==> src/rtl/mbox_ebox_resp.sv <==
// EBOX-side memory cycle responder: accepts EBOX requests, runs one backing-store
// transaction each, and reports read data, completion, page-fail or NXM abort.
module mbox_ebox_resp #(
    parameter int MEM_TIMEOUT = 255
) (
    input  logic        clk,
    input  logic        RESET,
    input  logic        MBOX_CYC_REQ,
    input  logic [22:0] VMA,
    input  logic        LOAD_AR,
    input  logic        LOAD_ARX,
    input  logic        VMA_FETCH,
    input  logic        VMA_WRITE,
    input  logic        VMA_PAUSE,
    input  logic        VMA_ADR_ERR,
    input  logic [35:0] AR,
    output logic        MB_WAIT,
    output logic        MBOX_XFER,
    output logic        MBOX_RESP,
    output logic [35:0] MEM_DATA,
    output logic        PAGE_FAIL,
    output logic        NXM_ERR,
    output logic        MEM_REQ,
    output logic        MEM_WE,
    output logic [22:0] MEM_ADDR,
    output logic [35:0] MEM_WDATA,
    input  logic        MEM_ACK,
    input  logic [35:0] MEM_RDATA
);
    localparam int CW = $clog2(MEM_TIMEOUT + 1);

    typedef enum logic [2:0] {IDLE, RD, WR, PAUSE, ERR} state_t;

    state_t        state;
    logic [CW-1:0] cnt;
    logic          rpw_q;
    logic          is_read;
    logic          pause_wr;

    assign is_read  = LOAD_AR | LOAD_ARX | VMA_FETCH;
    assign pause_wr = (state == PAUSE) & VMA_WRITE;

    always_ff @(posedge clk) begin
        if (RESET) begin
            state     <= IDLE;
            cnt       <= '0;
            rpw_q     <= 1'b0;
            MB_WAIT   <= 1'b0;
            MBOX_XFER <= 1'b0;
            MBOX_RESP <= 1'b0;
            PAGE_FAIL <= 1'b0;
            NXM_ERR   <= 1'b0;
            MEM_DATA  <= '0;
            MEM_REQ   <= 1'b0;
            MEM_WE    <= 1'b0;
            MEM_ADDR  <= '0;
            MEM_WDATA <= '0;
        end else begin
            MBOX_XFER <= 1'b0;
            MBOX_RESP <= 1'b0;
            PAGE_FAIL <= 1'b0;
            NXM_ERR   <= 1'b0;
            case (state)
                IDLE, PAUSE: begin
                    if (MBOX_CYC_REQ) begin
                        MEM_WDATA <= AR;
                        cnt       <= '0;
                        // The write half of a read-pause-write reuses the read address.
                        if (!pause_wr) MEM_ADDR <= VMA;
                        if (VMA_ADR_ERR) begin
                            state     <= ERR;
                            MB_WAIT   <= 1'b1;
                            PAGE_FAIL <= 1'b1;
                        end else if (pause_wr || (VMA_WRITE && !is_read)) begin
                            state   <= WR;
                            MB_WAIT <= 1'b1;
                            MEM_REQ <= 1'b1;
                            MEM_WE  <= 1'b1;
                        end else if (is_read) begin
                            state   <= RD;
                            MB_WAIT <= 1'b1;
                            MEM_REQ <= 1'b1;
                            MEM_WE  <= 1'b0;
                            rpw_q   <= VMA_PAUSE;
                        end else begin
                            state <= IDLE;
                        end
                    end
                end
                RD, WR: begin
                    if (MEM_ACK) begin
                        MEM_REQ   <= 1'b0;
                        MEM_WE    <= 1'b0;
                        MB_WAIT   <= 1'b0;
                        MBOX_RESP <= 1'b1;
                        if (state == RD) begin
                            MEM_DATA  <= MEM_RDATA;
                            MBOX_XFER <= 1'b1;
                            state     <= rpw_q ? PAUSE : IDLE;
                        end else begin
                            state <= IDLE;
                        end
                    end else if (cnt == CW'(MEM_TIMEOUT - 1)) begin
                        // Count reaches the limit on this edge: abort as non-existent memory.
                        MEM_REQ <= 1'b0;
                        MEM_WE  <= 1'b0;
                        MB_WAIT <= 1'b0;
                        NXM_ERR <= 1'b1;
                        state   <= IDLE;
                    end else begin
                        cnt <= cnt + 1'b1;
                    end
                end
                default: begin
                    state   <= IDLE;
                    MB_WAIT <= 1'b0;
                end
            endcase
        end
    end
endmodule
==> config.mk <==
export PLATFORM = asap7
export DESIGN_NAME = mbox_ebox_resp
export DESIGN_NICKNAME = d
export VERILOG_FILES = /design/src/rtl/mbox_ebox_resp.sv
export SDC_FILE = /design/constraint.sdc
export NUM_CORES = 1
export LEC_CHECK = 0
export BUFFER_PORTS_ARGS = -buffer_cell BUFx2_ASAP7_75t_R
export CORE_MARGIN = 1
export CORE_UTILIZATION = 30
export CORNER = WC
export DETAILED_ROUTE_END_ITERATION = 10
export HOLD_SLACK_MARGIN = 2.0
export PLACE_DENSITY = 0.62
export SKIP_LAST_GASP = 1
export SLEW_MARGIN = 20
export SYNTH_ARGS = -nofsm -noshare
export SYNTH_HDL_FRONTEND = slang
export SYNTH_SLANG_ARGS = --single-unit
export TNS_END_PERCENT = 1
==> constraint.sdc <==
# times in ps, capacitances in fF
create_clock -name clk -period 590 [get_ports clk]
set_input_delay 177 -clock clk [delete_from_list [all_inputs] [get_ports clk]]
set_output_delay 177 -clock clk [all_outputs]
set_load 10 [all_outputs]
==> run metrics, run 1 <==
status=complete, no violations; Power Density=11430 nW/µm²; GPL Wtd Cong=0.5274; Compound-Gate Fraction of Synth Area=19.19%; post-CTS setup repair buffer count=0; Avg Cell Area, Syn=0.1208 µm²; Crit. End Element=output port; Final Skew=7.779 ps; Placed Instances=825; post-route cell area=91.53 µm²; largest family of logic cells by synthesized area=buffers and inverters; initial drt markers=182; nets@finish=833; DR pass1 iterations=4; Die Span X=17.94 µm; Startpoint Class=flip-flop; number of diodes=0; final cell count without fillers=857; vias in the first global route=4955; leakage=1194 nW; synthesis-stage register bit count=114; Reg clk slew, reported paths=23 ps; M2 WL=619 µm; # fillers=1219; vias after detailed routing=5148; fraction of synthesized cell area in xor and xnor cells=0.8418%; WP data arrival=289 ps; slowest stage delay, CP=87 ps; setup tns final=0 ps; CTS Buffer Depth=2; DIE AREA=321.8 µm²; worst hold start=MEM_WE$_SDFFE_PP0P_; most common cell after layout, fill and taps aside=BUFx2; placed cell area=85.12 µm²; Root Driver=BUFx4; largest net degree at the start of global routing=61; WL per Instance=1.854 µm; Synth cell types=30; Die Y-Extent=17.94 µm; Cells on Worst Hold Path=1; via/cell ratio=6.007; Worst Path Required=413 ps; MaxCap Viol Count=0; hold crit path type=reg -> reg; hold endpoint=MEM_WE$_SDFFE_PP0P_; Net Count, Synth=736; RR Startpoint=state[2]$_SDFFE_PP0P_; worst reg-to-reg setup slack=124 ps; simple-gate share of the synthesized area=16.38%; VDD IR-drop max=2.811 mV; Clock Sinks=114; starting density of the core=30.65%; Post-Synthesis Cells=631; Slew Viols, Final=0; critical path's slowest cell=DFFHQNx1; Core Region=248.6 µm²; Overflow after GRT=0; hold buffers post-CTS=0; hold_ws=86.93 ps; M4 wire length=152 µm; sequential fraction of the synthesis area=43.62%; GRT Util Overall=5.912%; M3 wire length=680 µm; final wirelength=1589 µm; PortBufs=206; # setup viols final=0; Critical R2R Capture=MEM_DATA[8]$_SDFFE_PP0P_; Worst R2R Path Depth=5; share of cells above drive strength 1=55.06%; final worst path period need=466.5 ps; DRC viols=0; I/O pin count=207; final worst-path cycle share=79.07%; family with the most delay on the worst path=flip-flops; worst path buffer plus inverter count=2; post-synthesis adder-cell area fraction=0%; Worst Tran Pin Value=189.8 ps; unrepaired setup endpoints after global routing=no; Ys Warns=1; commonest non-fill, non-tap cells in the layout=BUFx2 (211), DFFHQNx1 (114), INVx1 (113), OA211x2 (101), NAND2x1 (64); final hold vios=0; f_max=2144 MHz; CTS H-tree depth=4; critical-path maximum fanout=2; post-cts gate resize count=0; Max transition margin=40.70%; WP depth=2; CTS buffer count=17; first-pass GRT wire length=2448 µm; Row Count=58; Syn-to-layout area delta=20.11%; CTS tree=built; worst path cell trace=INVx1, BUFx2; crit path kind=reg -> out; Synth Cell Area=76.21 µm²; DP HPWL=1133 µm; Clock Latency Late Sink=121 ps; Final ANT Viol Nets=0
## worst max path at each step
stage                                    from                        end  slack, ps
floorplan                             MEM_ACK   MEM_DATA[0]$_SDFFE_PP0P_        132
global placement                      MEM_ACK   MEM_DATA[1]$_SDFFE_PP0P_        103
detailed placement                    MEM_ACK  MEM_DATA[16]$_SDFFE_PP0P_         94
CTS                 MEM_DATA[29]$_SDFFE_PP0P_               MEM_DATA[29]        117
global route            state[2]$_SDFFE_PP0P_  MEM_DATA[16]$_SDFFE_PP0P_        107
finish               MEM_DATA[2]$_SDFFE_PP0P_                MEM_DATA[2]        124
## cell usage after synthesis, drive strengths merged
master / number / area (µm²)
XNOR2: 3 / 0.4811
AO32: 2 / 0.2333
AOI211: 1 / 0.1750
OAI21: 3 / 0.3499
NAND3: 1 / 0.1604
OAI22: 1 / 0.1458
BUF: 135 / 10.24
DFFHQN: 114 / 33.24
INV: 114 / 4.986
AOI22: 1 / 0.1458
OA211: 101 / 11.78
AOI221: 1 / 0.2041
AOI21: 3 / 0.3499
AND3: 7 / 0.6124
NAND2: 65 / 5.745
AND2: 6 / 0.5249
OR4: 5 / 0.5249
AND4: 4 / 0.4520
NOR2: 1 / 0.08748
OR2: 39 / 3.412
AO21: 6 / 0.5249
XOR2: 1 / 0.1604
OR3: 7 / 0.6124
OA21: 7 / 0.7144
OR5: 3 / 0.3499
## kinds of logic (layout without fill, tap and decap cells)
| logic type | count (synthesis) | in the layout |
|---|---|---|
| buf+inv | 249 | 359 |
| xor+xnor | 4 | 4 |
| simple gates | 138 | 138 |
| flops | 114 | 114 |
| compound gates | 126 | 126 |
## power breakdown
part	leakage, nW	switching (mW)	total (mW)	internal (mW)
clock network	132	0.0772	0.251	0.174
registers	309	0.0290	0.309	0.280
logic	753	0.319	0.486	0.166
## stage by stage
step	total power [mW]	util, %	setup WS (ps)
final	1.046	36.82	123.5
after global routing	1.081	36.82	106.9
after CTS	1.055	36.82	116.7
after detailed placement	0.8044	34.24	94.23
after global placement	0.8029	34.24	102.5
after floorplan	0.7756	-	131.9
## state kept, by name, summed over array words and instances (netlist names)
signal,flops
MEM_DATA,36
MEM_WDATA,36
MEM_ADDR,23
cnt,8
state,3
MBOX_RESP,1
MBOX_XFER,1
MB_WAIT,1
MEM_REQ,1
MEM_WE,1
NXM_ERR,1
PAGE_FAIL,1
rpw_q,1
## layout make-up
type / count / area [µm²] / share of cell area, %
Clock buffer: 31 / 6.313 / 6.897
Clock inverter: 1 / 0.1021 / 0.1115
Inverter: 114 / 5.016 / 5.479
Multi-Input combinational cell: 268 / 27.75 / 30.31
Sequential cell: 114 / 33.24 / 36.32
Tap cell: 116 / 3.383 / 3.695
Timing Repair Buffer: 213 / 15.73 / 17.19
## routing by layer
metal | track usage [%] | part of all wire [%] | vias up
M5 | 3.536 | 8.6 | 2
M6 | 0 | 0 | 0
M1 | - | - | 2127
M4 | 2.814 | 9.6 | 146
M3 | 10.29 | 43 | 311
M7 | 0 | 0 | -
M2 | 12.77 | 39 | 2562
Note: power is estimated with default switching activity, not from simulation.
==> run 2, diff against run 1 <==
PLACE_DENSITY = 0.63   (was 0.62)
clock period = 420 ps   (was 590 ps; I/O delays follow)
==> run 2 against run 1 <==
Net effect: sequential power increased by 39%; register-to-register slack got worse by 120 ps; clock power up 36%; hold slack lost 49 ps; combinational power up 47%; non-clock buffer count increased by 29.
==> run metrics, run 2 (synthesis gave the netlist of run 1 again) <==
Clock Sinks=114; final worst path period need=414.1 ps; DRC viols=0; vias after detailed routing=5328; M3 wire length=691 µm; PnR Total Power=1.486 mW; Slew Viols, Final=0; critical-path maximum fanout=2; Crit. End Element=output port; Max transition margin=70.65%; post-cts gate resize count=1; share of cells above drive strength 1=56.70%; post-CTS setup repair buffer count=0; Reg clk slew, reported paths=21 ps; I/O pin count=207; final cell count without fillers=885; Core Region=248.6 µm²; final wirelength=1597 µm; WP data arrival=288 ps; CTS buffer count=17; Die Span X=17.94 µm; Startpoint Class=flip-flop; Final ANT Viol Nets=0; Worst Path Required=294 ps; VDD IR-drop max=3.986 mV; nets@finish=862; hold crit path type=in -> reg; Placed Instances=854; Row Count=58; hold buffers post-CTS=0; unrepaired setup endpoints after global routing=yes; CTS Buffer Depth=2; # setup viols final=0; GRT Util Overall=6.021%; final hold vios=0; Worst Tran Pin Value=93.93 ps; largest net degree at the start of global routing=43; crit path kind=reg -> out; DR pass1 iterations=3; PortBufs=206; DIE AREA=321.8 µm²; via/cell ratio=6.020; M4 wire length=148 µm; MaxCap Viol Count=0; setup tns final=0 ps; final worst-path cycle share=98.59%; Finished Core Util=37.88%; area of the multi-input gates=27.75 µm²; Overflow after GRT=0; Final Skew=7.918 ps; commonest non-fill, non-tap cells in the layout=BUFx2 (222), DFFHQNx1 (114), INVx1 (113), OA211x2 (101), NAND2x1 (64); DP HPWL=1186 µm; GPL Wtd Cong=0.5288; vias in the first global route=5025; FF+latch area=33.24 µm²; WL per Instance=1.805 µm; initial drt markers=85; most common cell after layout, fill and taps aside=BUFx2; Power Density=15780 nW/µm²; # fillers=1252; M2 WL=637 µm; starting density of the core=30.65%; f_max=2415 MHz; Clock Latency Late Sink=121 ps; CTS tree=built; Syn-to-layout area delta=23.59%; number of diodes=0; status=complete, no violations; first-pass GRT wire length=2473 µm; Regs by FF count=MEM_DATA (36), MEM_WDATA (36), MEM_ADDR (23); Root Driver=BUFx4; CTS H-tree depth=4; Die Y-Extent=17.94 µm; leakage=1256 nW
[run 2: changes by cell type in the layout (fill, tap and decap cells not counted), sizes merged]
| cell | previous run | this run |
|---|---|---|
| INV | 115 | 116 |
| BUF | 244 | 271 |
[run 2: final timing paths]
| check | startpoint | endpoint | slack, ps | cells past startpoint |
|---|---|---|---|---|
| worst max-delay path | MEM_ADDR[1]$_SDFFE_PP0P_ | MEM_ADDR[1] | 6 | 2 |
| worst min-delay path | RESET | MEM_WE$_SDFFE_PP0P_ | 38 | 2 |
| worst max register to register | state[0]$_SDFFE_PP0P_ | cnt[2]$_SDFFE_PP0P_ | 7 | 6 |
| worst min register to register | MEM_WE$_SDFFE_PP0P_ | MEM_WE$_SDFFE_PP0P_ | 89 | 1 |
[run 2: critical path, cell delays in order (launching register included)]
cell and delay (ps):
DFFHQNx1 86, INVx1 21, BUFx2 60
[run 2: area by class of cell]
class / count / share of cell area, %
Timing Repair Buffer: 242 / 19.74
Tap cell: 116 / 3.591
Clock inverter: 2 / 0.1858
Multi-Input combinational cell: 268 / 29.46
Inverter: 114 / 5.325
Clock buffer: 29 / 6.409
Sequential cell: 114 / 35.29
[run 2: routing by layer]
metal,up-vias,share of wire (%),GRT usage (%)
M5,0,7.5,2.971
M2,2689,40,13.30
M3,314,43,10.67
M6,0,0,0
M4,141,9.3,2.923
M7,-,0,0
M1,2184,-,-
[run 2: power breakdown]
part	internal (mW)	switching (mW)	total [mW]	leakage, nW
Sequential	0.393	0.0377	0.431	309
Clock	0.235	0.107	0.342	128
Combinational	0.252	0.459	0.713	820
Total	0.881	0.604	1.49	1260
[run 2: per-stage QoR]
| stage | hold WS, ps | area, µm² | worst slack, ps |
|---|---|---|---|
| detailed placement | 87.86 | 87.90 | 2.870 |
| CTS | 34.59 | 94.13 | -1.611 |
| finish | 38.25 | 94.19 | 5.934 |
| global route | 32.59 | 94.19 | -10.36 |
| floorplan | 81.78 | 76.24 | -8.690 |
| global placement | 89.15 | 87.90 | 5.194 |
==> run 3, diff against run 2 <==
CORE_UTILIZATION = 47   (was 30)
PLACE_DENSITY = 0.87   (was 0.63)
==> run 3 against run 2 <==
Net effect: global-route usage up 2.5 points; register-to-register slack better by 2 ps; sequential share of layout area up 0.50 points; setup slack worse by 1.8 ps; utilization up 21 points; die area down 33%; clock power down 10%; flip-flop and latch count unchanged; final cell count down 2.3%; critical path type unchanged.
==> run metrics, run 3 (synthesis gave the netlist of run 1 again) <==
status=complete, no violations; vias after detailed routing=5310; M4 Use GR=3.576%; area of the multi-input gates=27.75 µm²; number of diodes=0; Row Count=46; vias in the first global route=5098; PortBufs=206; leakage=1233 nW; NetSw=0.6030 mW; DP HPWL=1159 µm; initial drt markers=192; Max transition margin=65.94%; GRT Util Overall=8.491%; Worst Path Required=294 ps; DRC viols=0; Worst Tran Pin Value=109.0 ps; GR Layer Usage M2=18.24%; crit path kind=reg -> out; Die Y-Extent=14.73 µm; worst path buffer plus inverter count=2; critical path's slowest cell=DFFHQNx1; unrepaired setup endpoints after global routing=yes; post-route cell area=92.87 µm²; first-pass GRT wire length=2346 µm; Clock Latency Late Sink=120 ps; Seq pwr share=29.7%; placed cell area=87.26 µm²; final hold vios=0; DIE AREA=217.1 µm²; WL per Instance=1.757 µm; MaxCap Viol Count=0; final wirelength=1520 µm; DR pass1 iterations=3; slowest stage delay, CP=87 ps; nets@finish=865; Final Skew=7.279 ps; final worst path period need=415.9 ps; Die Span X=14.73 µm; gr busiest metal=M2; GPL Wtd Cong=0.5601; commonest non-fill, non-tap cells in the layout=BUFx2 (232), DFFHQNx1 (114), INVx1 (113), OA211x2 (101), NAND2x1 (64); FF+latch area=33.24 µm²; Crit. End Element=output port; critical-path maximum fanout=2; Placed Instances=833; I/O pin count=207; f_max=2404 MHz; most common cell after layout, fill and taps aside=BUFx2; # fillers=802; Regs by FF count=MEM_DATA (36), MEM_WDATA (36), MEM_ADDR (23); PnR Total Power=1.453 mW; family with the most delay on the worst path=flip-flops; via/cell ratio=6.139; Syn-to-layout area delta=21.87%; Worst R2R Path Depth=6; Gate power share=49.1%; Core Region=157.6 µm²; Cells on Worst Hold Path=2; Power Density=15640 nW/µm²; share of cells above drive strength 1=56.92%; CTS H-tree depth=4; Slew Viols, Final=0; CTS Buffer Depth=2; Final ANT Viol Nets=0; sw frac=41.51%; worst hold start=RESET; worst path cell trace=INVx1, BUFx2; Clock Power Share=21.2%; VDD IR-drop max=3.664 mV; Root Driver=BUFx4; Reg clk slew, reported paths=22 ps; final worst-path cycle share=99.03%; Clock Sinks=114; # setup viols final=0; RR Startpoint=state[0]$_SDFFE_PP0P_; CTS buffer count=17; final cell count without fillers=865; hold crit path type=in -> reg; WP depth=2; largest net degree at the start of global routing=36; CTS tree=built; Startpoint Class=flip-flop; hold buffers post-CTS=0; starting density of the core=48.35%; WP data arrival=290 ps; Overflow after GRT=0; M3 GRT Util=15.22%; Cell Int Power=0.8484 mW; Critical Path Start=MEM_DATA[4]$_SDFFE_PP0P_
==> run 3: power by group through the flow <==
stage          Combinational (mW)  Clock (mW)  Sequential, mW
2_1_floorplan               0.652           0           0.438
3_3_place_gp                0.709           0           0.440
3_5_place_dp                0.714           0           0.440
4_1_cts                     0.716       0.310           0.432
5_1_grt                     0.740       0.319           0.436
6_report                    0.713       0.307           0.432
==> run 3: cell type report <==
type                            count  share of cell area [%]
Clock inverter                      4                  0.3454
Multi-Input combinational cell    268                   29.87
Sequential cell                   114                   35.79
Tap cell                           92                   2.889
Clock buffer                       28                   5.683
Inverter                          114                   5.400
Timing Repair Buffer              245                   20.02
==> run 3: repair_timing <==
action | in CTS | in global routing
setup buffers | 0 | 0
endpoints found under the setup margin | 0 | 61
resized for setup | 0 | 1
==> run 3: per-stage QoR <==
| step | hold WS (ps) | TNS, ps | utilization (%) | setup WS, ps |
|---|---|---|---|---|
| 6_report | 39.96 | 0 | 58.93 | 4.091 |
| 5_1_grt | 36.63 | -214.3 | 58.93 | -8.211 |
| 4_1_cts | 38.58 | 0 | 58.92 | 0.4735 |
| 3_5_place_dp | 86.58 | -8.360 | 55.37 | -1.567 |
| 3_3_place_gp | 86.01 | -6.434 | 55.37 | -1.123 |
| 2_1_floorplan | 81.78 | -115.2 | - | -8.690 |
==> run 3: per-layer routing <==
metal  wire length (µm)  vias to the layer above  share of wire, %
M3                  669                      350                44
M2                  558                     2633                37
M7                    0                        -                 0
M1                    -                     2191                 -
M4                  156                      136                10
M6                    0                        0                 0
M5                  135                        0               8.9
==> run 3: worst paths after layout <==
path,end,slack (ps)
worst max register to register,cnt[2]$_SDFFE_PP0P_,9
worst min-delay path,MEM_WE$_SDFFE_PP0P_,40
worst max-delay path,MEM_DATA[4],4
worst min register to register,MEM_WE$_SDFFE_PP0P_,86
